`src/rtl/tl_edge_pkg.sv`:
```
// TileLink-UL edge description shared by the A/D buffer: field widths,
// packed beat layouts and pack/unpack helpers.
package tl_edge_pkg;

  localparam int OPCODE_W  = 3;
  localparam int A_PARAM_W = 3;
  localparam int D_PARAM_W = 2;
  localparam int SIZE_W    = 3;
  localparam int SOURCE_W  = 5;
  localparam int ADDR_W    = 31;
  localparam int DATA_W    = 64;
  localparam int MASK_W    = 8;
  localparam int SINK_W    = 1;

  // Payload widths are the exact sum of the channel fields so every bit
  // of a beat is carried through the queue unchanged.
  localparam int A_PAYLOAD_W = OPCODE_W + A_PARAM_W + SIZE_W + SOURCE_W +
                               ADDR_W + MASK_W + DATA_W + 1;
  localparam int D_PAYLOAD_W = OPCODE_W + D_PARAM_W + SIZE_W + SOURCE_W +
                               SINK_W + 1 + DATA_W + 1;

  // A-channel beat, most significant field first.
  typedef struct packed {
    logic [OPCODE_W-1:0]  opcode;
    logic [A_PARAM_W-1:0] param;
    logic [SIZE_W-1:0]    size;
    logic [SOURCE_W-1:0]  source;
    logic [ADDR_W-1:0]    address;
    logic [MASK_W-1:0]    mask;
    logic [DATA_W-1:0]    data;
    logic                 corrupt;
  } tl_a_t;

  // D-channel beat, most significant field first.
  typedef struct packed {
    logic [OPCODE_W-1:0]  opcode;
    logic [D_PARAM_W-1:0] param;
    logic [SIZE_W-1:0]    size;
    logic [SOURCE_W-1:0]  source;
    logic [SINK_W-1:0]    sink;
    logic                 denied;
    logic [DATA_W-1:0]    data;
    logic                 corrupt;
  } tl_d_t;

  function automatic logic [A_PAYLOAD_W-1:0] pack_a(input tl_a_t beat);
    return beat;
  endfunction

  function automatic tl_a_t unpack_a(input logic [A_PAYLOAD_W-1:0] payload);
    return tl_a_t'(payload);
  endfunction

  function automatic logic [D_PAYLOAD_W-1:0] pack_d(input tl_d_t beat);
    return beat;
  endfunction

  function automatic tl_d_t unpack_d(input logic [D_PAYLOAD_W-1:0] payload);
    return tl_d_t'(payload);
  endfunction

endpackage

```
`src/rtl/tl_buffer_ad_if.sv`:
```
// One TileLink-UL A/D edge. The master modport is the client view
// (drives A, accepts D); the slave modport is the manager view.
//
// Handshake: a beat transfers on a rising clock edge where valid and
// ready are both 1. A source never waits for ready before raising valid,
// and once valid is high it and the payload hold until that transfer.
interface tl_buffer_ad_if;
  import tl_edge_pkg::*;

  logic                 a_valid;
  logic                 a_ready;
  logic [OPCODE_W-1:0]  a_bits_opcode;
  logic [A_PARAM_W-1:0] a_bits_param;
  logic [SIZE_W-1:0]    a_bits_size;
  logic [SOURCE_W-1:0]  a_bits_source;
  logic [ADDR_W-1:0]    a_bits_address;
  logic [MASK_W-1:0]    a_bits_mask;
  logic [DATA_W-1:0]    a_bits_data;
  logic                 a_bits_corrupt;

  logic                 d_valid;
  logic                 d_ready;
  logic [OPCODE_W-1:0]  d_bits_opcode;
  logic [D_PARAM_W-1:0] d_bits_param;
  logic [SIZE_W-1:0]    d_bits_size;
  logic [SOURCE_W-1:0]  d_bits_source;
  logic [SINK_W-1:0]    d_bits_sink;
  logic                 d_bits_denied;
  logic [DATA_W-1:0]    d_bits_data;
  logic                 d_bits_corrupt;

  modport master (
    output a_valid, a_bits_opcode, a_bits_param, a_bits_size, a_bits_source,
           a_bits_address, a_bits_mask, a_bits_data, a_bits_corrupt,
    input  a_ready,
    input  d_valid, d_bits_opcode, d_bits_param, d_bits_size, d_bits_source,
           d_bits_sink, d_bits_denied, d_bits_data, d_bits_corrupt,
    output d_ready
  );

  modport slave (
    input  a_valid, a_bits_opcode, a_bits_param, a_bits_size, a_bits_source,
           a_bits_address, a_bits_mask, a_bits_data, a_bits_corrupt,
    output a_ready,
    output d_valid, d_bits_opcode, d_bits_param, d_bits_size, d_bits_source,
           d_bits_sink, d_bits_denied, d_bits_data, d_bits_corrupt,
    input  d_ready
  );

endinterface

```
`src/rtl/tl_buf_queue.sv`:
```
// Registered FIFO used for one TileLink channel. Ready and valid come
// purely from internal state, so no combinational path crosses it.
module tl_buf_queue #(
  parameter int WIDTH = 8,
  parameter int DEPTH = 2
) (
  input  logic             clock,
  input  logic             reset,
  input  logic             enq_valid,
  output logic             enq_ready,
  input  logic [WIDTH-1:0] enq_data,
  output logic             deq_valid,
  input  logic             deq_ready,
  output logic [WIDTH-1:0] deq_data
);

  // A one-entry queue still carries a 1-bit pointer that stays at zero.
  localparam int PTR_W = (DEPTH > 1) ? $clog2(DEPTH) : 1;
  localparam logic [PTR_W-1:0] LAST_PTR = PTR_W'(DEPTH - 1);

  logic [WIDTH-1:0] mem [DEPTH];
  logic [PTR_W-1:0] wr_ptr;
  logic [PTR_W-1:0] rd_ptr;
  logic             maybe_full;
  logic             ptr_match;
  logic             empty;
  logic             full;
  logic             do_enq;
  logic             do_deq;

  // Explicit wrap so non power-of-two depths cycle through 0..DEPTH-1.
  function automatic logic [PTR_W-1:0] next_ptr(input logic [PTR_W-1:0] ptr);
    return (ptr == LAST_PTR) ? '0 : ptr + PTR_W'(1);
  endfunction

  // Occupancy flags; full refuses an enqueue even if a dequeue is in flight.
  always_comb begin
    ptr_match = (wr_ptr == rd_ptr);
    empty     = ptr_match && !maybe_full;
    full      = ptr_match && maybe_full;
    enq_ready = !full;
    deq_valid = !empty;
    do_enq    = enq_valid && enq_ready;
    do_deq    = deq_valid && deq_ready;
    deq_data  = mem[rd_ptr];
  end

  // Storage array; left unreset since empty flags mask its contents.
  always_ff @(posedge clock) begin
    if (do_enq) begin
      mem[wr_ptr] <= enq_data;
    end
  end

  // Pointer and full-tracking state.
  always_ff @(posedge clock) begin
    if (reset) begin
      wr_ptr     <= '0;
      rd_ptr     <= '0;
      maybe_full <= 1'b0;
    end else begin
      if (do_enq) begin
        wr_ptr <= next_ptr(wr_ptr);
      end
      if (do_deq) begin
        rd_ptr <= next_ptr(rd_ptr);
      end
      if (do_enq != do_deq) begin
        maybe_full <= do_enq;
      end
    end
  end

endmodule

```
`src/rtl/tl_buffer_ad.sv`:
```
// Registered TileLink-UL A/D buffer: one queue per channel, fields packed
// into a flat beat on the way in and unpacked unchanged on the way out.
module tl_buffer_ad
  import tl_edge_pkg::*;
#(
  parameter int A_DEPTH = 2,
  parameter int D_DEPTH = 2
) (
  input  logic           clock,
  input  logic           reset,
  tl_buffer_ad_if.slave  auto_in,
  tl_buffer_ad_if.master auto_out
);

  tl_a_t                  a_in_beat;
  tl_a_t                  a_out_beat;
  tl_d_t                  d_in_beat;
  tl_d_t                  d_out_beat;
  logic [A_PAYLOAD_W-1:0] a_deq_payload;
  logic [D_PAYLOAD_W-1:0] d_deq_payload;

  // Gather the upstream A fields and the downstream D fields into beats.
  always_comb begin
    a_in_beat.opcode  = auto_in.a_bits_opcode;
    a_in_beat.param   = auto_in.a_bits_param;
    a_in_beat.size    = auto_in.a_bits_size;
    a_in_beat.source  = auto_in.a_bits_source;
    a_in_beat.address = auto_in.a_bits_address;
    a_in_beat.mask    = auto_in.a_bits_mask;
    a_in_beat.data    = auto_in.a_bits_data;
    a_in_beat.corrupt = auto_in.a_bits_corrupt;
    d_in_beat.opcode  = auto_out.d_bits_opcode;
    d_in_beat.param   = auto_out.d_bits_param;
    d_in_beat.size    = auto_out.d_bits_size;
    d_in_beat.source  = auto_out.d_bits_source;
    d_in_beat.sink    = auto_out.d_bits_sink;
    d_in_beat.denied  = auto_out.d_bits_denied;
    d_in_beat.data    = auto_out.d_bits_data;
    d_in_beat.corrupt = auto_out.d_bits_corrupt;
  end

  tl_buf_queue #(
    .WIDTH (A_PAYLOAD_W),
    .DEPTH (A_DEPTH)
  ) u_a_queue (
    .clock     (clock),
    .reset     (reset),
    .enq_valid (auto_in.a_valid),
    .enq_ready (auto_in.a_ready),
    .enq_data  (pack_a(a_in_beat)),
    .deq_valid (auto_out.a_valid),
    .deq_ready (auto_out.a_ready),
    .deq_data  (a_deq_payload)
  );

  tl_buf_queue #(
    .WIDTH (D_PAYLOAD_W),
    .DEPTH (D_DEPTH)
  ) u_d_queue (
    .clock     (clock),
    .reset     (reset),
    .enq_valid (auto_out.d_valid),
    .enq_ready (auto_out.d_ready),
    .enq_data  (pack_d(d_in_beat)),
    .deq_valid (auto_in.d_valid),
    .deq_ready (auto_in.d_ready),
    .deq_data  (d_deq_payload)
  );

  assign a_out_beat = unpack_a(a_deq_payload);
  assign d_out_beat = unpack_d(d_deq_payload);

  assign auto_out.a_bits_opcode  = a_out_beat.opcode;
  assign auto_out.a_bits_param   = a_out_beat.param;
  assign auto_out.a_bits_size    = a_out_beat.size;
  assign auto_out.a_bits_source  = a_out_beat.source;
  assign auto_out.a_bits_address = a_out_beat.address;
  assign auto_out.a_bits_mask    = a_out_beat.mask;
  assign auto_out.a_bits_data    = a_out_beat.data;
  assign auto_out.a_bits_corrupt = a_out_beat.corrupt;

  assign auto_in.d_bits_opcode   = d_out_beat.opcode;
  assign auto_in.d_bits_param    = d_out_beat.param;
  assign auto_in.d_bits_size     = d_out_beat.size;
  assign auto_in.d_bits_source   = d_out_beat.source;
  assign auto_in.d_bits_sink     = d_out_beat.sink;
  assign auto_in.d_bits_denied   = d_out_beat.denied;
  assign auto_in.d_bits_data     = d_out_beat.data;
  assign auto_in.d_bits_corrupt  = d_out_beat.corrupt;

endmodule

```
`src/flat_wrapper.sv`:
```
// flat-port wrapper written by rule: the top's interface ports become plain ports
module tl_buffer_ad_flat import tl_edge_pkg::*;
#(
  parameter int A_DEPTH = 2,
  parameter int D_DEPTH = 2
)
  (clock, reset, auto_in_a_valid, auto_in_a_bits_opcode, auto_in_a_bits_param, auto_in_a_bits_size, auto_in_a_bits_source, auto_in_a_bits_address, auto_in_a_bits_mask, auto_in_a_bits_data, auto_in_a_bits_corrupt, auto_in_a_ready, auto_in_d_valid, auto_in_d_bits_opcode, auto_in_d_bits_param, auto_in_d_bits_size, auto_in_d_bits_source, auto_in_d_bits_sink, auto_in_d_bits_denied, auto_in_d_bits_data, auto_in_d_bits_corrupt, auto_in_d_ready, auto_out_a_valid, auto_out_a_bits_opcode, auto_out_a_bits_param, auto_out_a_bits_size, auto_out_a_bits_source, auto_out_a_bits_address, auto_out_a_bits_mask, auto_out_a_bits_data, auto_out_a_bits_corrupt, auto_out_a_ready, auto_out_d_valid, auto_out_d_bits_opcode, auto_out_d_bits_param, auto_out_d_bits_size, auto_out_d_bits_source, auto_out_d_bits_sink, auto_out_d_bits_denied, auto_out_d_bits_data, auto_out_d_bits_corrupt, auto_out_d_ready);
  tl_buffer_ad_if auto_in_i ();
  tl_buffer_ad_if auto_out_i ();
  input  logic clock;
  input  logic reset;
  input wire logic [$bits(auto_in_i.a_valid)-1:0] auto_in_a_valid;
  input wire logic [$bits(auto_in_i.a_bits_opcode)-1:0] auto_in_a_bits_opcode;
  input wire logic [$bits(auto_in_i.a_bits_param)-1:0] auto_in_a_bits_param;
  input wire logic [$bits(auto_in_i.a_bits_size)-1:0] auto_in_a_bits_size;
  input wire logic [$bits(auto_in_i.a_bits_source)-1:0] auto_in_a_bits_source;
  input wire logic [$bits(auto_in_i.a_bits_address)-1:0] auto_in_a_bits_address;
  input wire logic [$bits(auto_in_i.a_bits_mask)-1:0] auto_in_a_bits_mask;
  input wire logic [$bits(auto_in_i.a_bits_data)-1:0] auto_in_a_bits_data;
  input wire logic [$bits(auto_in_i.a_bits_corrupt)-1:0] auto_in_a_bits_corrupt;
  output wire logic [$bits(auto_in_i.a_ready)-1:0] auto_in_a_ready;
  output wire logic [$bits(auto_in_i.d_valid)-1:0] auto_in_d_valid;
  output wire logic [$bits(auto_in_i.d_bits_opcode)-1:0] auto_in_d_bits_opcode;
  output wire logic [$bits(auto_in_i.d_bits_param)-1:0] auto_in_d_bits_param;
  output wire logic [$bits(auto_in_i.d_bits_size)-1:0] auto_in_d_bits_size;
  output wire logic [$bits(auto_in_i.d_bits_source)-1:0] auto_in_d_bits_source;
  output wire logic [$bits(auto_in_i.d_bits_sink)-1:0] auto_in_d_bits_sink;
  output wire logic [$bits(auto_in_i.d_bits_denied)-1:0] auto_in_d_bits_denied;
  output wire logic [$bits(auto_in_i.d_bits_data)-1:0] auto_in_d_bits_data;
  output wire logic [$bits(auto_in_i.d_bits_corrupt)-1:0] auto_in_d_bits_corrupt;
  input wire logic [$bits(auto_in_i.d_ready)-1:0] auto_in_d_ready;
  output wire logic [$bits(auto_out_i.a_valid)-1:0] auto_out_a_valid;
  output wire logic [$bits(auto_out_i.a_bits_opcode)-1:0] auto_out_a_bits_opcode;
  output wire logic [$bits(auto_out_i.a_bits_param)-1:0] auto_out_a_bits_param;
  output wire logic [$bits(auto_out_i.a_bits_size)-1:0] auto_out_a_bits_size;
  output wire logic [$bits(auto_out_i.a_bits_source)-1:0] auto_out_a_bits_source;
  output wire logic [$bits(auto_out_i.a_bits_address)-1:0] auto_out_a_bits_address;
  output wire logic [$bits(auto_out_i.a_bits_mask)-1:0] auto_out_a_bits_mask;
  output wire logic [$bits(auto_out_i.a_bits_data)-1:0] auto_out_a_bits_data;
  output wire logic [$bits(auto_out_i.a_bits_corrupt)-1:0] auto_out_a_bits_corrupt;
  input wire logic [$bits(auto_out_i.a_ready)-1:0] auto_out_a_ready;
  input wire logic [$bits(auto_out_i.d_valid)-1:0] auto_out_d_valid;
  input wire logic [$bits(auto_out_i.d_bits_opcode)-1:0] auto_out_d_bits_opcode;
  input wire logic [$bits(auto_out_i.d_bits_param)-1:0] auto_out_d_bits_param;
  input wire logic [$bits(auto_out_i.d_bits_size)-1:0] auto_out_d_bits_size;
  input wire logic [$bits(auto_out_i.d_bits_source)-1:0] auto_out_d_bits_source;
  input wire logic [$bits(auto_out_i.d_bits_sink)-1:0] auto_out_d_bits_sink;
  input wire logic [$bits(auto_out_i.d_bits_denied)-1:0] auto_out_d_bits_denied;
  input wire logic [$bits(auto_out_i.d_bits_data)-1:0] auto_out_d_bits_data;
  input wire logic [$bits(auto_out_i.d_bits_corrupt)-1:0] auto_out_d_bits_corrupt;
  output wire logic [$bits(auto_out_i.d_ready)-1:0] auto_out_d_ready;
  assign auto_in_i.a_valid = auto_in_a_valid;
  assign auto_in_i.a_bits_opcode = auto_in_a_bits_opcode;
  assign auto_in_i.a_bits_param = auto_in_a_bits_param;
  assign auto_in_i.a_bits_size = auto_in_a_bits_size;
  assign auto_in_i.a_bits_source = auto_in_a_bits_source;
  assign auto_in_i.a_bits_address = auto_in_a_bits_address;
  assign auto_in_i.a_bits_mask = auto_in_a_bits_mask;
  assign auto_in_i.a_bits_data = auto_in_a_bits_data;
  assign auto_in_i.a_bits_corrupt = auto_in_a_bits_corrupt;
  assign auto_in_a_ready = auto_in_i.a_ready;
  assign auto_in_d_valid = auto_in_i.d_valid;
  assign auto_in_d_bits_opcode = auto_in_i.d_bits_opcode;
  assign auto_in_d_bits_param = auto_in_i.d_bits_param;
  assign auto_in_d_bits_size = auto_in_i.d_bits_size;
  assign auto_in_d_bits_source = auto_in_i.d_bits_source;
  assign auto_in_d_bits_sink = auto_in_i.d_bits_sink;
  assign auto_in_d_bits_denied = auto_in_i.d_bits_denied;
  assign auto_in_d_bits_data = auto_in_i.d_bits_data;
  assign auto_in_d_bits_corrupt = auto_in_i.d_bits_corrupt;
  assign auto_in_i.d_ready = auto_in_d_ready;
  assign auto_out_a_valid = auto_out_i.a_valid;
  assign auto_out_a_bits_opcode = auto_out_i.a_bits_opcode;
  assign auto_out_a_bits_param = auto_out_i.a_bits_param;
  assign auto_out_a_bits_size = auto_out_i.a_bits_size;
  assign auto_out_a_bits_source = auto_out_i.a_bits_source;
  assign auto_out_a_bits_address = auto_out_i.a_bits_address;
  assign auto_out_a_bits_mask = auto_out_i.a_bits_mask;
  assign auto_out_a_bits_data = auto_out_i.a_bits_data;
  assign auto_out_a_bits_corrupt = auto_out_i.a_bits_corrupt;
  assign auto_out_i.a_ready = auto_out_a_ready;
  assign auto_out_i.d_valid = auto_out_d_valid;
  assign auto_out_i.d_bits_opcode = auto_out_d_bits_opcode;
  assign auto_out_i.d_bits_param = auto_out_d_bits_param;
  assign auto_out_i.d_bits_size = auto_out_d_bits_size;
  assign auto_out_i.d_bits_source = auto_out_d_bits_source;
  assign auto_out_i.d_bits_sink = auto_out_d_bits_sink;
  assign auto_out_i.d_bits_denied = auto_out_d_bits_denied;
  assign auto_out_i.d_bits_data = auto_out_d_bits_data;
  assign auto_out_i.d_bits_corrupt = auto_out_d_bits_corrupt;
  assign auto_out_d_ready = auto_out_i.d_ready;
  tl_buffer_ad #(.A_DEPTH(A_DEPTH), .D_DEPTH(D_DEPTH)) u_core (.clock(clock), .reset(reset), .auto_in(auto_in_i), .auto_out(auto_out_i));
endmodule
```
`config.mk`:
```
export PLATFORM = asap7
export DESIGN_NAME = tl_buffer_ad_flat
export DESIGN_NICKNAME = d
export VERILOG_FILES = /design/src/rtl/tl_edge_pkg.sv /design/src/rtl/tl_buffer_ad_if.sv /design/src/rtl/tl_buf_queue.sv /design/src/rtl/tl_buffer_ad.sv /design/src/flat_wrapper.sv
export SDC_FILE = /design/constraint.sdc
export NUM_CORES = 1
export LEC_CHECK = 0
export BUFFER_PORTS_ARGS = -buffer_cell BUFx2_ASAP7_75t_R
export CORE_AREA = 1.5 1.5 23.7 23.9
export CORNER = TC
export DETAILED_ROUTE_END_ITERATION = 10
export DIE_AREA = 0 0 25.2 25.4
export PLACE_DENSITY_LB_ADDON = 0.1
export SYNTH_ARGS = -nofsm -noshare
export SYNTH_HDL_FRONTEND = slang
export SYNTH_HIERARCHICAL = 1
export SYNTH_MINIMUM_KEEP_SIZE = 0
export SYNTH_SLANG_ARGS = --single-unit
```
`constraint.sdc`:
```
# times in ps, capacitances in fF
create_clock -name clock -period 300 [get_ports clock]
set_input_delay 45 -clock clock [delete_from_list [all_inputs] [get_ports clock]]
set_output_delay 45 -clock clock [all_outputs]
set_load 1 [all_outputs]
```
Yosys cells after proc, flatten, opt, wreduce, memory -nomap -nowiden. Memory sizes are Yosys's and may differ from the RTL's. A register that Yosys moved wholly into a read port is not among the register bits. Index checks and enable logic that the tools add are counted.

$add $sub $neg: 4. Multipliers: 0. Div/mod/pow operators: 0. Magnitude comparators: 0. Equality and inequality tests: 4. Shift operators: 0. Mux-type cells: 12. Bitwise logic cells: 0. Reduce and logical (&&, ||, !) cells: 14.

Operators with widths (number): two-way mux 1 bit (12); logical AND 1 bit (8); logical NOT 1 bit (6); adder 1 bit (second input constant) (4); == test 1 bit (2); != test 1 bit (2).

Register bits after elaboration: 6. Bits in latches: 0. Memory bits (writable): 396. Memory bits (read-only): 0. Output and inout port bits: 202. Word-level logic and storage cells: 42. Memories kept: 2.

Memory list: u_core.u_a_queue.mem (words 2, width 118, rd ports 1, clocked after Yosys merged registers in 1, write ports 1, line tl_buf_queue.sv:21) `logic [WIDTH-1:0] mem [DEPTH];`; u_core.u_d_queue.mem (words 2, width 80, rd ports 1, clocked after Yosys merged registers in 1, write ports 1, line tl_buf_queue.sv:21).

Longest topological paths before layout. Gate-level depths: netlist of the first run.

Depth in word-level cells: 6. Gate-level depth with buffers: 7. Mapped depth without buffers: 3.

Hierarchy. Netlist of the first run, hierarchy kept.

Modules (own cells, without submodules): tl_buf_queue (u_core.u_a_queue) (instances 1, cells each 1339, area an instance 163.223 µm²); tl_buf_queue (u_core.u_d_queue) (instances 1, cells each 917, area an instance 113.841 µm²).

Least setup slack after synthesis of the first run. OpenSTA, ideal clock, no wires.

Path kind: register to output. Start: reg with a tool-made name. End: out auto_out_a_bits_address[0]. Arrival time: 180.3 ps. Required time: 255.0 ps. Slack: 74.7 ps. Cell stages (with the launch flop): 5. Cells stage by stage: DFFHQNx1 -> BUFx2 -> BUFx2 -> BUFx2 -> OA21x2.

RTL lines: to (decl) (line flat_wrapper.sv:37) `output wire logic [$bits(auto_out_i.a_bits_address)-1:0] auto_out_a_bits_address;`.

==> results summary, run 1 <==
The die boundary width came out at 25.20 um. The die height is 25.40 um. The number of flip-flops and latches in the synthesized netlist is 404. The mean routed wirelength per cell came out at 2.563 um. The synthesis-to-layout area growth is 24.01%. The post-detailed-route count of antenna-violating nets came out at 0.

The clock-pin slew on the worst setup and hold paths is 21 ps. The post-synthesis cell count came out at 2256. The sequential-to-total area share from yosys stat came out at 0.4252. In this run the most critical hold path is launched from auto_in_a_bits_address[9]. After layout, the worst setup slack is -51.73 ps. Counting distinct cell types in the post-synthesis netlist gives 23.

The HPWL after detailed placement came out at 4548 um. The via total after detailed routing came out at between 20000 and 25000. The worst register-to-register path ends at u_core/u_a_queue/mem[0][32]$_DFFE_PP_.

The max-slew violation count is 0. The die covers 640.1 um2. The clock buffer count from CTS is 23. The hold-critical path depth came out at 4. The most common flop cell mapped by yosys is DFFHQNx1_ASAP7_75t_R. The post-synthesis cell area came out at 277.1 um2. For this run, asynchronously set or reset flops after synthesis account for 0. The clock arrives with 10.24 ps of skew. The path type of the worst setup path is flop to output port. The area after detailed placement came out at ~300 um2.

The core region is 490.2 um2. For this run the aggregate overflow at the end of global routing stands at 0. The worst setup path is captured at an output port. During I/O placement, the number of pins put on the boundary was 406. After detailed routing, the number of remaining DRC violations is 0.

For this run, the total global-route usage over all layers was measured as 0.1341. The static leakage came out at 310.0 nW. The number of standard-cell rows in the floorplan came out at slightly above 80. TritonCTS built the clock tree.

Across the run, the number of max-cap violations was 0. The number of buffers between clock root and the deepest sink came out at 3. A synthesized cell averages between 0.1 and 0.15 um2. The number of port buffers came out at 405. The depth of the CTS H-tree is 1. The share of layout cells above drive strength 1 is 0.5216. The sum of M3 wire segment lengths after detailed routing came out at ~3600 um. The worst slack at placement is 35.96 ps. The minimum period implied by the final worst setup slack is 351.7 ps. The total power came out at 5.647 mW.

The number of global-route vias before repair is 20626. The worst register-to-register path has a depth of 5. Power spread over the standard cell area amounts to between 15000 and 20000 nW/um2. The flow ran to the end, but the final reports show violations. The clock insertion delay at the later pin of the skew report came out at 95 ps. Before antenna repair, the detailed router went through 4 iterations.

The sort of element at the start of the critical path is a flop. The worst setup slack for register-to-register paths is -45 ps. The share of synthesized area in the top cell type comes to 0.4252. The M4 routed wirelength came out at 1030 um. Ranked by total cell area, the synthesized netlist is headed by DFFHQNx1_ASAP7_75t_R, OA211x2_ASAP7_75t_R, AND4x1_ASAP7_75t_R. The initial utilization of the core area, before any placement, comes to 0.5652.

For the pin with the worst max-slew slack, the measured transition is ~310 ps. Data on the critical path is required at its endpoint by 255 ps. The worst supply voltage drop on vdd came out at between 7 and 8 mV. The final reports fail on negative setup slack. The clock sink count is 404.

In this run the critical register-to-register path is launched from u_core/u_a_queue/rd_ptr$_SDFFE_PP0P_. After the first detailed-routing iteration, the DRC count stood at 547. Entering global routing, the biggest net connects about 120 pins. Dividing the detail-routed via count by the number of cells gives 7.706. For this run, the number of Yosys warnings is 35. For this run, the slowest stage of the critical path takes 77 ps.

The final number of setup-violating endpoints came out at 276. The number of failing hold endpoints at the final stage came out at 0. The number of antenna cells inserted is 0. The upper clock frequency limit is 2843 MHz. On the critical path, the stage with the largest delay is an instance of DFFHQNx3_ASAP7_75t_R. The path with the worst hold slack has its endpoint at u_core/u_a_queue/mem[1][82]$_DFFE_PP_.

The headroom to the max-slew limit is 0.03955. The arrival time at the worst endpoint is 307 ps. The final layout net count is 3041. Setup repair after global routing could not meet its margin everywhere.

The first-pass GRT wire length is 11330 um. The largest driver fanout on the critical path is 15. The tree is rooted in a BUFx8_ASAP7_75t_R.

The min-delay analysis places its worst path in the category input pin to flop. The congestion estimate from routability-driven global placement came to 0.5604. The net count after synthesis came out at between 2000 and 2500. The total non-filler cell area in the finished layout came out at 343.6 um2. The synthesized design spends more area on one cell type than any other, namely DFFHQNx1_ASAP7_75t_R. The final layout contains routed wiring with a total length of roughly 7700 um.

The critical path goes through BUFx10, BUFx12f, NAND2x1, OA21x2, BUFx2. The period utilization came out at 1.172. After detailed routing, the wire length on M2 is 2778 um.
-- flip-flops by register name, indices dropped and copies added (netlist names), named ones only --
| name | count |
|---|---|
| u_core/u_a_queue/mem | 236 |
| u_core/u_d_queue/rd_ptr | 1 |
| u_core/u_a_queue/wr_ptr | 1 |
| u_core/u_d_queue/maybe_full | 1 |
| u_core/u_d_queue/wr_ptr | 1 |
| u_core/u_a_queue/rd_ptr | 1 |
| u_core/u_d_queue/mem | 160 |
| u_core/u_a_queue/maybe_full | 1 |
-- cell usage in the layout, fill, tap and decap left out --
cell type,instances
OR3x1_ASAP7_75t_R,4
NAND2x1_ASAP7_75t_R,149
DFFHQNx3_ASAP7_75t_R,3
XNOR2x2_ASAP7_75t_R,2
AND2x4_ASAP7_75t_R,2
BUFx12f_ASAP7_75t_R,24
DFFHQNx1_ASAP7_75t_R,398
BUFx4_ASAP7_75t_R,2
BUFx2_ASAP7_75t_R,612
BUFx24_ASAP7_75t_R,5
INVx2_ASAP7_75t_R,1
AND4x1_ASAP7_75t_R,202
NAND2x2_ASAP7_75t_R,53
NOR2x1_ASAP7_75t_R,2
BUFx8_ASAP7_75t_R,3
INVx1_ASAP7_75t_R,404
BUFx4f_ASAP7_75t_R,10
OR2x2_ASAP7_75t_R,2
BUFx3_ASAP7_75t_R,93
OAI21x1_ASAP7_75t_R,2
INVx6_ASAP7_75t_R,2
CKINVDCx11_ASAP7_75t_R,1
OA211x2_ASAP7_75t_R,200
AOI21x1_ASAP7_75t_R,4
BUFx16f_ASAP7_75t_R,23
XOR2x2_ASAP7_75t_R,2
DFFHQNx2_ASAP7_75t_R,3
BUFx6f_ASAP7_75t_R,33
AO21x2_ASAP7_75t_R,200
BUFx10_ASAP7_75t_R,7
OA21x2_ASAP7_75t_R,202
INVx3_ASAP7_75t_R,3
AO21x1_ASAP7_75t_R,200
-- logic make-up after synthesis --
kind of cell	after synthesis	synth area share
buffers and inverters	626	0.1328
flip-flops	404	0.4252
XOR/XNOR	4	0.002315
AND/OR/NAND/NOR	414	0.1418
AO/OA/AOI/OAI	808	0.2980
-- power by group --
part / internal, mW / leakage, nW / switching (mW)
Combinational: 1.07 / 201 / 0.846
Sequential: 2.25 / 93.2 / 0.212
Clock: 0.688 / 15.6 / 0.577
Total: 4.01 / 310 / 1.64
-- cells in the mapped netlist, types with 5 or more instances --
cell / number
AND4x1_ASAP7_75t_R: 202
AO21x1_ASAP7_75t_R: 200
AO21x2_ASAP7_75t_R: 200
BUFx12f_ASAP7_75t_R: 5
BUFx2_ASAP7_75t_R: 170
BUFx3_ASAP7_75t_R: 14
BUFx4f_ASAP7_75t_R: 9
BUFx6f_ASAP7_75t_R: 20
DFFHQNx1_ASAP7_75t_R: 404
INVx1_ASAP7_75t_R: 406
NAND2x1_ASAP7_75t_R: 202
OA211x2_ASAP7_75t_R: 200
OA21x2_ASAP7_75t_R: 202
-- worst max-delay path, delay by kind of cell, from the launching register on --
kind | cells | cell delay, ps
buffers and inverters | 3 | 86
and+or+nand+nor | 1 | 11
DFF | 1 | 77
AOI/OAI and AO/OA | 1 | 24
-- cell type report --
class,instances,area [um2]
fillers,2468,146.6
multi-input cells,1226,125.6
flip-flops and latches,404,117.9
repair buffers,774,66.97
inverters,408,17.95
clock buffers,38,9.783
well taps,164,4.782
clock inverters,3,0.6124
-- routing by layer --
layer  vias up  GRT usage  share of wire
M1        8734          -              -
M6           0          0              0
M7           -          0              0
M5           0    0.03525          0.046
M4         292    0.04284           0.13
M3        1937     0.2562           0.46
M2       12287     0.3227           0.36
-- timing repair --
action / 4_1_cts / 5_1_grt
endpoints found under the setup margin: 202 / 207
hold buffers: 250 / 18
setup buffers: 17 / 5
gates resized for setup: 88 / 136
pin swaps: 2 / 2
gates cloned: 15 / 15
hold endpoints to repair: 296 / 18
-- per-stage QoR --
stage	utilization	hold WS, ps	cells	setup TNS [ps]
finish	0.7010	3.415	3017	-10451
global route	0.7010	-0.07377	3017	-10258
CTS	0.6826	0.08658	2981	-7773
detailed placement	0.6101	63.84	2658	0
global placement	0.6101	63.72	2658	0
floorplan	-	41.72	2256	0
-- how the worst max path moves through the flow --
| stage | end | cells past startpoint | from |
|---|---|---|---|
| after floorplan | auto_out_a_bits_address[0] | 4 | flop |
| after global placement | auto_out_a_bits_data[59] | 4 | flop |
| after detailed placement | auto_out_a_bits_data[59] | 4 | flop |
| after CTS | auto_out_a_bits_data[59] | 4 | flop |
| after global routing | auto_out_a_bits_data[60] | 5 | flop |
| final | auto_out_a_bits_data[17] | 5 | flop |
No activity file was read; power rests on OpenSTA's default activity.
==> run 2: changes to the inputs <==
--- a/config.mk
+++ b/config.mk
@@ -5,11 +5,12 @@
 export SDC_FILE = /design/constraint.sdc
 export NUM_CORES = 1
 export LEC_CHECK = 0
+export ABC_AREA = 1
 export BUFFER_PORTS_ARGS = -buffer_cell BUFx2_ASAP7_75t_R
-export CORE_AREA = 1.5 1.5 23.7 23.9
+export CORE_AREA = 1.5 1.5 23.2 23.4
 export CORNER = TC
 export DETAILED_ROUTE_END_ITERATION = 10
-export DIE_AREA = 0 0 25.2 25.4
+export DIE_AREA = 0 0 24.7 24.9
 export PLACE_DENSITY_LB_ADDON = 0.1
 export SYNTH_ARGS = -nofsm -noshare
 export SYNTH_HDL_FRONTEND = slang
==> results summary, run 2 <==
The run finished, with violations left. The final reports fail on negative setup slack. The area growth from synthesis to layout is 30.21%. After the first detailed-routing iteration, the DRC count stood at 225. The net count after synthesis is 2178.

The total negative setup slack is -6589 ps. For this design, the sink count on the clock tree is 404. By area the synthesized netlist is led by DFFHQNx1_ASAP7_75t_R, OAI21x1_ASAP7_75t_R, NAND2x1_ASAP7_75t_R. The register with the most flip-flops is u_core/u_a_queue/mem.

The headroom to the max-slew limit came out at 0.5261. The CTS tree is built. The arrival time at the worst endpoint is 299 ps. In the layout the commonest cells are BUFx2_ASAP7_75t_R, DFFHQNx1_ASAP7_75t_R, OAI21x1_ASAP7_75t_R. By count the netlist is led by DFFHQNx1_ASAP7_75t_R, OAI21x1_ASAP7_75t_R, NAND2x1_ASAP7_75t_R. The static leakage is 300.7 nW. The sequential-to-total area share from yosys stat is 0.4518.

The worst path required time is ~260 ps. The number of global-route vias before repair came out at 18142. The placer congestion estimate came out at 0.5610.

In the global route stage, overall resource usage came out at 0.1083. In the synthesized netlist, the number of instances is 1974. The cell depth of the worst flop-to-flop path is 4. The most frequent cell after synthesis is DFFHQNx1_ASAP7_75t_R.

After synthesis, the mean cell area works out to around 0.13 um2. The critical path is of the flop to output port type. The upper clock frequency limit is roughly 2900 MHz.

The endpoint kind of the worst setup timing path is an output port. Dividing the detail-routed via count by the number of cells gives 6.443. The period utilization came out at 1.147. The cell taking the most area after synthesis is DFFHQNx1_ASAP7_75t_R. The initial core utilization came out at 0.5575. Pin placement for this block handled 406 I/O pins. The clock buffer count from CTS is 23. The number of unique standard cell types used by synthesis is 19. The post-synthesis async set-or-reset flop share came out at 0.

The tree is rooted in a BUFx8_ASAP7_75t_R. The final layout net count came out at 2966. Wires add up to 5850 um. The synthesis warning total is 35.

The post-synthesis cell area is around 260 um2. On the final layout, the worst hold slack is 8.310 ps. The worst path in the final design needs a cycle of 344.1 ps, including I/O delays and setup. The depth of the CTS H-tree is 1.

The largest registers in the layout are u_core/u_a_queue/mem: 236 flops, u_core/u_d_queue/mem: 160 flops. The number of antenna cells inserted is 0. For this run, the leading register cell type out of synthesis is DFFHQNx1_ASAP7_75t_R. The largest driver fanout on the critical path came out at 28.

The wire length the detailed router placed on M2 came out at 2134 um. The hold-critical path depth is 5. The largest net degree at the start of global routing is ~90. The floorplan step defined a die boundary enclosing 615.0 um2. Detailed routing placed a total of 2817 um of wire on M3. The first-pass GRT wire length came out at 8925 um. The startpoint of the lowest-slack register-to-register path is u_core/u_d_queue/rd_ptr$_SDFFE_PP0P_. The clock tree skew after final layout is 7.930 ps. The worst setup path is launched from a flop. The worst setup slack for register-to-register paths is about 25 ps.

Setup repair after global routing could not meet its margin everywhere. The critical path ends at auto_out_a_bits_address[28]. The post-detailed-route count of antenna-violating nets came out at 0. The total power came out at 5.456 mW. The number of port buffers is 405. The die height came out at 24.90 um. The HPWL after detailed placement came out at 3990 um. The worst slack at placement came out at about 40 ps.

After clock tree synthesis, the clock-pin slew on the worst setup and hold paths is 21 ps. Detailed routing placed a total of between 500 and 600 um of wire on M4. The via total after detailed routing came out at 18922. The first-pass iteration count of the detailed router came out at 3. The fraction of synthesized cell area taken by the top area cell type is 0.4518. The final worst setup slack came out at -44.06 ps. After detailed routing, the average wire length per cell comes to 1.992 um.

The clock insertion delay at the later pin of the skew report is 92 ps. The flip-flop count of the largest register after layout came out at 236. The cell area power density is 16070 nW/um2.

The worst register-to-register path ends at u_core/u_d_queue/mem[0][45]$_DFFE_PP_. In this run the worst hold path is classified as input pin to flop. The sum of overflow across all layers after global routing is 0. The final number of setup-violating endpoints is about 200. The max-slew violation count is 0. Synthesis inferred just over 400 register bits. The max-cap check violation count is 0. The sequential cells in the finished layout cover a total of about 120 um2. The residual DRC count is 0. The worst supply voltage drop on vdd is 10.14 mV. The number of failing hold endpoints at the final stage is 0. The filler cell count in the final layout came out at 2261. In this run the deepest clock path goes through 3 buffers. The die boundary width came out at between 20 and 25 um. The share of layout cells above drive strength 1 came out at 0.3554.

At the pin with the least slew margin, the transition time is roughly 150 ps. The library cell used most frequently in the layout, excluding fill and tap cells, is BUFx2_ASAP7_75t_R. The multi-input combinational cells in the finished layout cover a total of 122.6 um2. The number of standard-cell rows in the floorplan came out at 80. The standard cell core area came out at 467.7 um2. For this run, the share of the core covered by cells in the final layout is 0.7258.
run 2: kinds of logic (layout without fill, tap and decap cells):
logic type,count (synthesis),count (layout),share of synthesized area
xor+xnor,4,4,0.002460
flops,404,404,0.4518
buf+inv,344,1147,0.08427
compound gates,610,610,0.2539
simple gates,612,612,0.2076
run 2: report_power, final:
group / switching, mW / leakage, nW / internal, mW
clock: 0.550 / 14.1 / 0.628
combinational: 0.787 / 194 / 0.849
sequential: 0.358 / 93.0 / 2.28
run 2: what timing repair did:
action / in CTS / in global routing
hold buffers: 410 / 0
gates resized for setup: 65 / 90
setup endpoints to repair: 200 / 202
pin swaps: 0 / 4
setup buffers: 7 / 4
hold endpoints to repair: 404 / 0
gates cloned: 12 / 14
run 2: how the worst min path moves through the flow:
stage,start,endpoint,slack (ps)
after floorplan,auto_out_d_bits_data[58],u_core/u_d_queue/mem[1][59]$_DFFE_PP_,50
after global placement,u_core/u_d_queue/mem[0][49]$_DFFE_PP_,u_core/u_d_queue/mem[0][49]$_DFFE_PP_,51
after detailed placement,u_core/u_a_queue/mem[0][77]$_DFFE_PP_,u_core/u_a_queue/mem[0][77]$_DFFE_PP_,52
after CTS,auto_in_a_bits_mask[0],u_core/u_a_queue/mem[0][65]$_DFFE_PP_,2
after global routing,auto_in_a_bits_data[60],u_core/u_a_queue/mem[0][61]$_DFFE_PP_,5
final,auto_out_d_bits_data[46],u_core/u_d_queue/mem[0][47]$_DFFE_PP_,8
run 2: critical path, cell delays in order, from the launching register on:
cell and delay, ps:
DFFHQNx3_ASAP7_75t_R 83, BUFx12f_ASAP7_75t_R 31, BUFx12f_ASAP7_75t_R 24, NOR2x1_ASAP7_75t_R 15, AO21x1_ASAP7_75t_R 20, BUFx2_ASAP7_75t_R 20
run 2: cell type report:
class	instances	area share
flip-flops and latches	404	0.3472
repair buffers	895	0.2223
multi-input cells	1226	0.3611
inverters	212	0.02749
clock inverters	1	0.001202
clock buffers	39	0.02701
well taps	160	0.01374
run 2: layer usage:
layer  GRT usage  share of wire  vias up
M1             -              -     7787
M2        0.2352           0.36     9974
M3        0.2219           0.48      894
M4       0.03743          0.098      265
M5       0.03516          0.055        2
M6             0              0        0
M7             0              0        -
run 2: metrics by stage:
step / cell area, um2 / cells
CTS: 333.4 / 2920
finish: 339.5 / 2937
global placement: 289.1 / 2451
global route: 339.5 / 2937
detailed placement: 289.1 / 2451
floorplan: 260.7 / 1974
==> run 3: changes to the inputs <==
--- a/config.mk
+++ b/config.mk
@@ -7,10 +7,10 @@
 export LEC_CHECK = 0
 export ABC_AREA = 1
 export BUFFER_PORTS_ARGS = -buffer_cell BUFx2_ASAP7_75t_R
-export CORE_AREA = 1.5 1.5 23.2 23.4
+export CORE_AREA = 1.5 1.5 26.6 20.5
 export CORNER = TC
 export DETAILED_ROUTE_END_ITERATION = 10
-export DIE_AREA = 0 0 24.7 24.9
+export DIE_AREA = 0 0 28.1 22
 export PLACE_DENSITY_LB_ADDON = 0.1
 export SYNTH_ARGS = -nofsm -noshare
 export SYNTH_HDL_FRONTEND = slang
==> results summary, run 3 (synthesized netlist as in run 2, its figures left out) <==
The standard cell core area is 466.8 um2. The largest registers in the layout are u_core/u_a_queue/mem: 236 flops, u_core/u_d_queue/mem: 160 flops. Once layout is done, the placed cells without fillers occupy 340.1 um2. The mean routed wirelength per cell came out at 1.960 um. The number of port buffers came out at 405.

After detailed routing, the number of remaining DRC violations is 0. The checks that failed: negative setup slack. The HPWL after detailed placement is ~4000 um.

The clock share of power came out at 0.207. The M3 track demand over resource came out at 0.2300. The worst register-to-register path ends at u_core/u_a_queue/mem[1][83]$_DFFE_PP_. In the global route stage, overall resource usage came out at 0.1089.

The number of buffers between clock root and the deepest sink came out at 3. After clock tree synthesis, the clock-pin slew on the worst setup and hold paths is 20 ps. Measured in cells, the most critical reg-to-reg path has a length of 7. The first-pass iteration count of the detailed router came out at 6. Leaving out fill and tap cells, the most frequent cell in the layout is BUFx2_ASAP7_75t_R. The tool flagged a number of max-cap violations equal to 0. At the later pin of the worst-skew pair, clock insertion delay measures 90 ps.

In this run the critical register-to-register path is launched from u_core/u_a_queue/rd_ptr$_SDFFE_PP0P_. The depth of the CTS H-tree came out at 1. The worst-margin pin slew is 162.5 ps. The max-slew violation count came out at 0. The arrival time at the worst endpoint came out at approximately 300 ps. The hold-critical path depth is 4. The total negative setup slack is -6376 ps. The M4 global-route usage came out at 0.03039. STA classifies the critical path startpoint as a flop. In the layout the commonest cells are BUFx2_ASAP7_75t_R, DFFHQNx1_ASAP7_75t_R, OAI21x1_ASAP7_75t_R.

After filler insertion, the fill cell instance count of the layout stands at roughly 2300. Across all setup checks in the final design, the least slack found is -47.96 ps. The run finished, with violations left. The upper clock frequency limit is around 2900 MHz. The number of failing hold endpoints at the final stage was 0. The register with the most flip-flops is u_core/u_a_queue/mem. The startpoint identified for the worst hold timing path is auto_out_a_ready.

The final layout net count is 2964. The wire length reported by the detailed router is roughly 5700 um. The post-detailed-route count of antenna-violating nets came out at 0. In this run, CTS created clock tree buffers numbering 21.

The share of layout cells above drive strength 1 is 0.3689. The first global-routing pass estimated 9013 um of wire. The synthesis-to-layout area growth came out at 30.44%. The largest driver fanout on the critical path is 50. TritonCTS built the clock tree. The number of antenna diodes in the final layout is 0.

The combinational share of power came out at 0.304. The endpoint kind of the worst setup timing path is an output port. After detailed placement, the total cell area comes to between 200 and 300 um2. The worst setup slack for register-to-register paths came out at a little under 6 ps. The M2 usage came out at 0.2368.

The flip-flop count of the largest register after layout came out at 236. The worst supply voltage drop on vdd is 5.793 mV. The final number of setup-violating endpoints came out at roughly 200.

The number of standard-cell rows in the floorplan came out at 69. The CTS root buffer is BUFx8_ASAP7_75t_R. The placer congestion estimate came out at between 0.5 and 0.6. The sum of overflow across all layers after global routing came out at 0. The largest net degree at the start of global routing came out at 61. In this run the vertical extent of the chip is 22 um. The number of global-route vias before repair is 18369.

The clock sink count came out at 404. The vias per cell came out at 6.432. The minimum period implied by the final worst setup slack came out at 348.0 ps. The share of power burned in registers came out at 0.489. The clock tree skew after final layout came out at approximately 8.9 ps. Setup repair after global routing could not meet its margin everywhere.

The switching part of the total power is 0.3153. The die boundary width came out at 28.10 um. The layer flagged by global routing as most heavily used is M2. The via total after detailed routing came out at 18724. The path type of the worst setup path is flop to output port. For this block, the initial DRC count from the detailed router was 360.

The cell area power density is 15970 nW/um2. For this design the total switching power over the nets is 1.712 mW. The internal portion of total power is 3.718 mW. The die footprint came out at 618.2 um2. The type of the most critical hold path is input pin to flop. The initial core utilization is 0.5586. The number of ports placed on the die boundary came out at 406. At the placement stage, the worst setup path has a slack of 42.29 ps. The headroom to the max-slew limit is 0.4923. The period utilization is 1.160.

The static leakage came out at 300.8 nW. The worst path required time came out at 255 ps.
## run 3: cell type report
| type | count | area, um2 | share of cell area |
|---|---|---|---|
| clock inverter | 5 | 0.6707 | 0.001972 |
| inverter | 212 | 9.331 | 0.02744 |
| tap | 138 | 4.024 | 0.01183 |
| multi-input combinational | 1226 | 124.9 | 0.3673 |
| timing repair buffer | 895 | 75.17 | 0.2210 |
| sequential | 404 | 117.9 | 0.3466 |
| clock buffer | 31 | 8.106 | 0.02384 |
## run 3: metrics by stage
stage,utilization,total power [mW],hold WS [ps],instances
4_1_cts,0.7214,5.403,1.264,2908
6_report,0.7286,5.431,1.776,2911
2_1_floorplan,-,3.627,49.60,1974
3_5_place_dp,0.6171,4.085,51.73,2435
3_3_place_gp,0.6171,4.059,51.29,2435
5_1_grt,0.7286,5.598,2.127,2911
## run 3: worst max path at each step
| stage | slack [ps] | depth (start not counted) | end | startpoint |
|---|---|---|---|---|
| after floorplan | 64 | 6 | u_core/u_a_queue/mem[0][59]$_DFFE_PP_ | u_core/u_a_queue/maybe_full$_SDFFE_PP0P_ |
| after global placement | 43 | 5 | auto_out_a_bits_address[7] | flop |
| after detailed placement | 42 | 5 | auto_out_a_bits_address[7] | flop |
| after CTS | -37 | 5 | auto_in_d_bits_data[4] | flop |
| after global routing | -49 | 4 | auto_out_a_bits_data[35] | flop |
| final | -48 | 4 | auto_out_a_bits_data[27] | flop |
## run 3: power groups by stage
stage | Combinational, mW | Sequential (mW) | Clock, mW
6_report | 1.65 | 2.65 | 1.12
4_1_cts | 1.62 | 2.65 | 1.13
3_5_place_dp | 1.40 | 2.69 | 0
5_1_grt | 1.74 | 2.68 | 1.17
3_3_place_gp | 1.38 | 2.68 | 0
2_1_floorplan | 0.976 | 2.65 | 0
## run 3: critical path, stage by stage, from the launching register on
cell and delay (ps):
DFFHQNx3_ASAP7_75t_R 81, BUFx10_ASAP7_75t_R 40, NOR2x1_ASAP7_75t_R 21, AO21x1_ASAP7_75t_R 21
BUFx2_ASAP7_75t_R 21
## run 3: layer usage
layer / wire length, um / up-vias
M1: - / 7781
M2: 2172 / 9819
M3: 2804 / 809
M4: 408 / 315
M5: 320 / 0
M6: 0 / 0
M7: 0 / -
## run 3: repair_timing
item | CTS | global route
cloned | 16 | 3
hold endpoints to repair | 404 | 0
endpoints found under the setup margin | 202 | 201
gates resized for setup | 175 | 75
setup buffers | 11 | 0
hold buffers | 410 | 0
pin swaps | 2 | 0
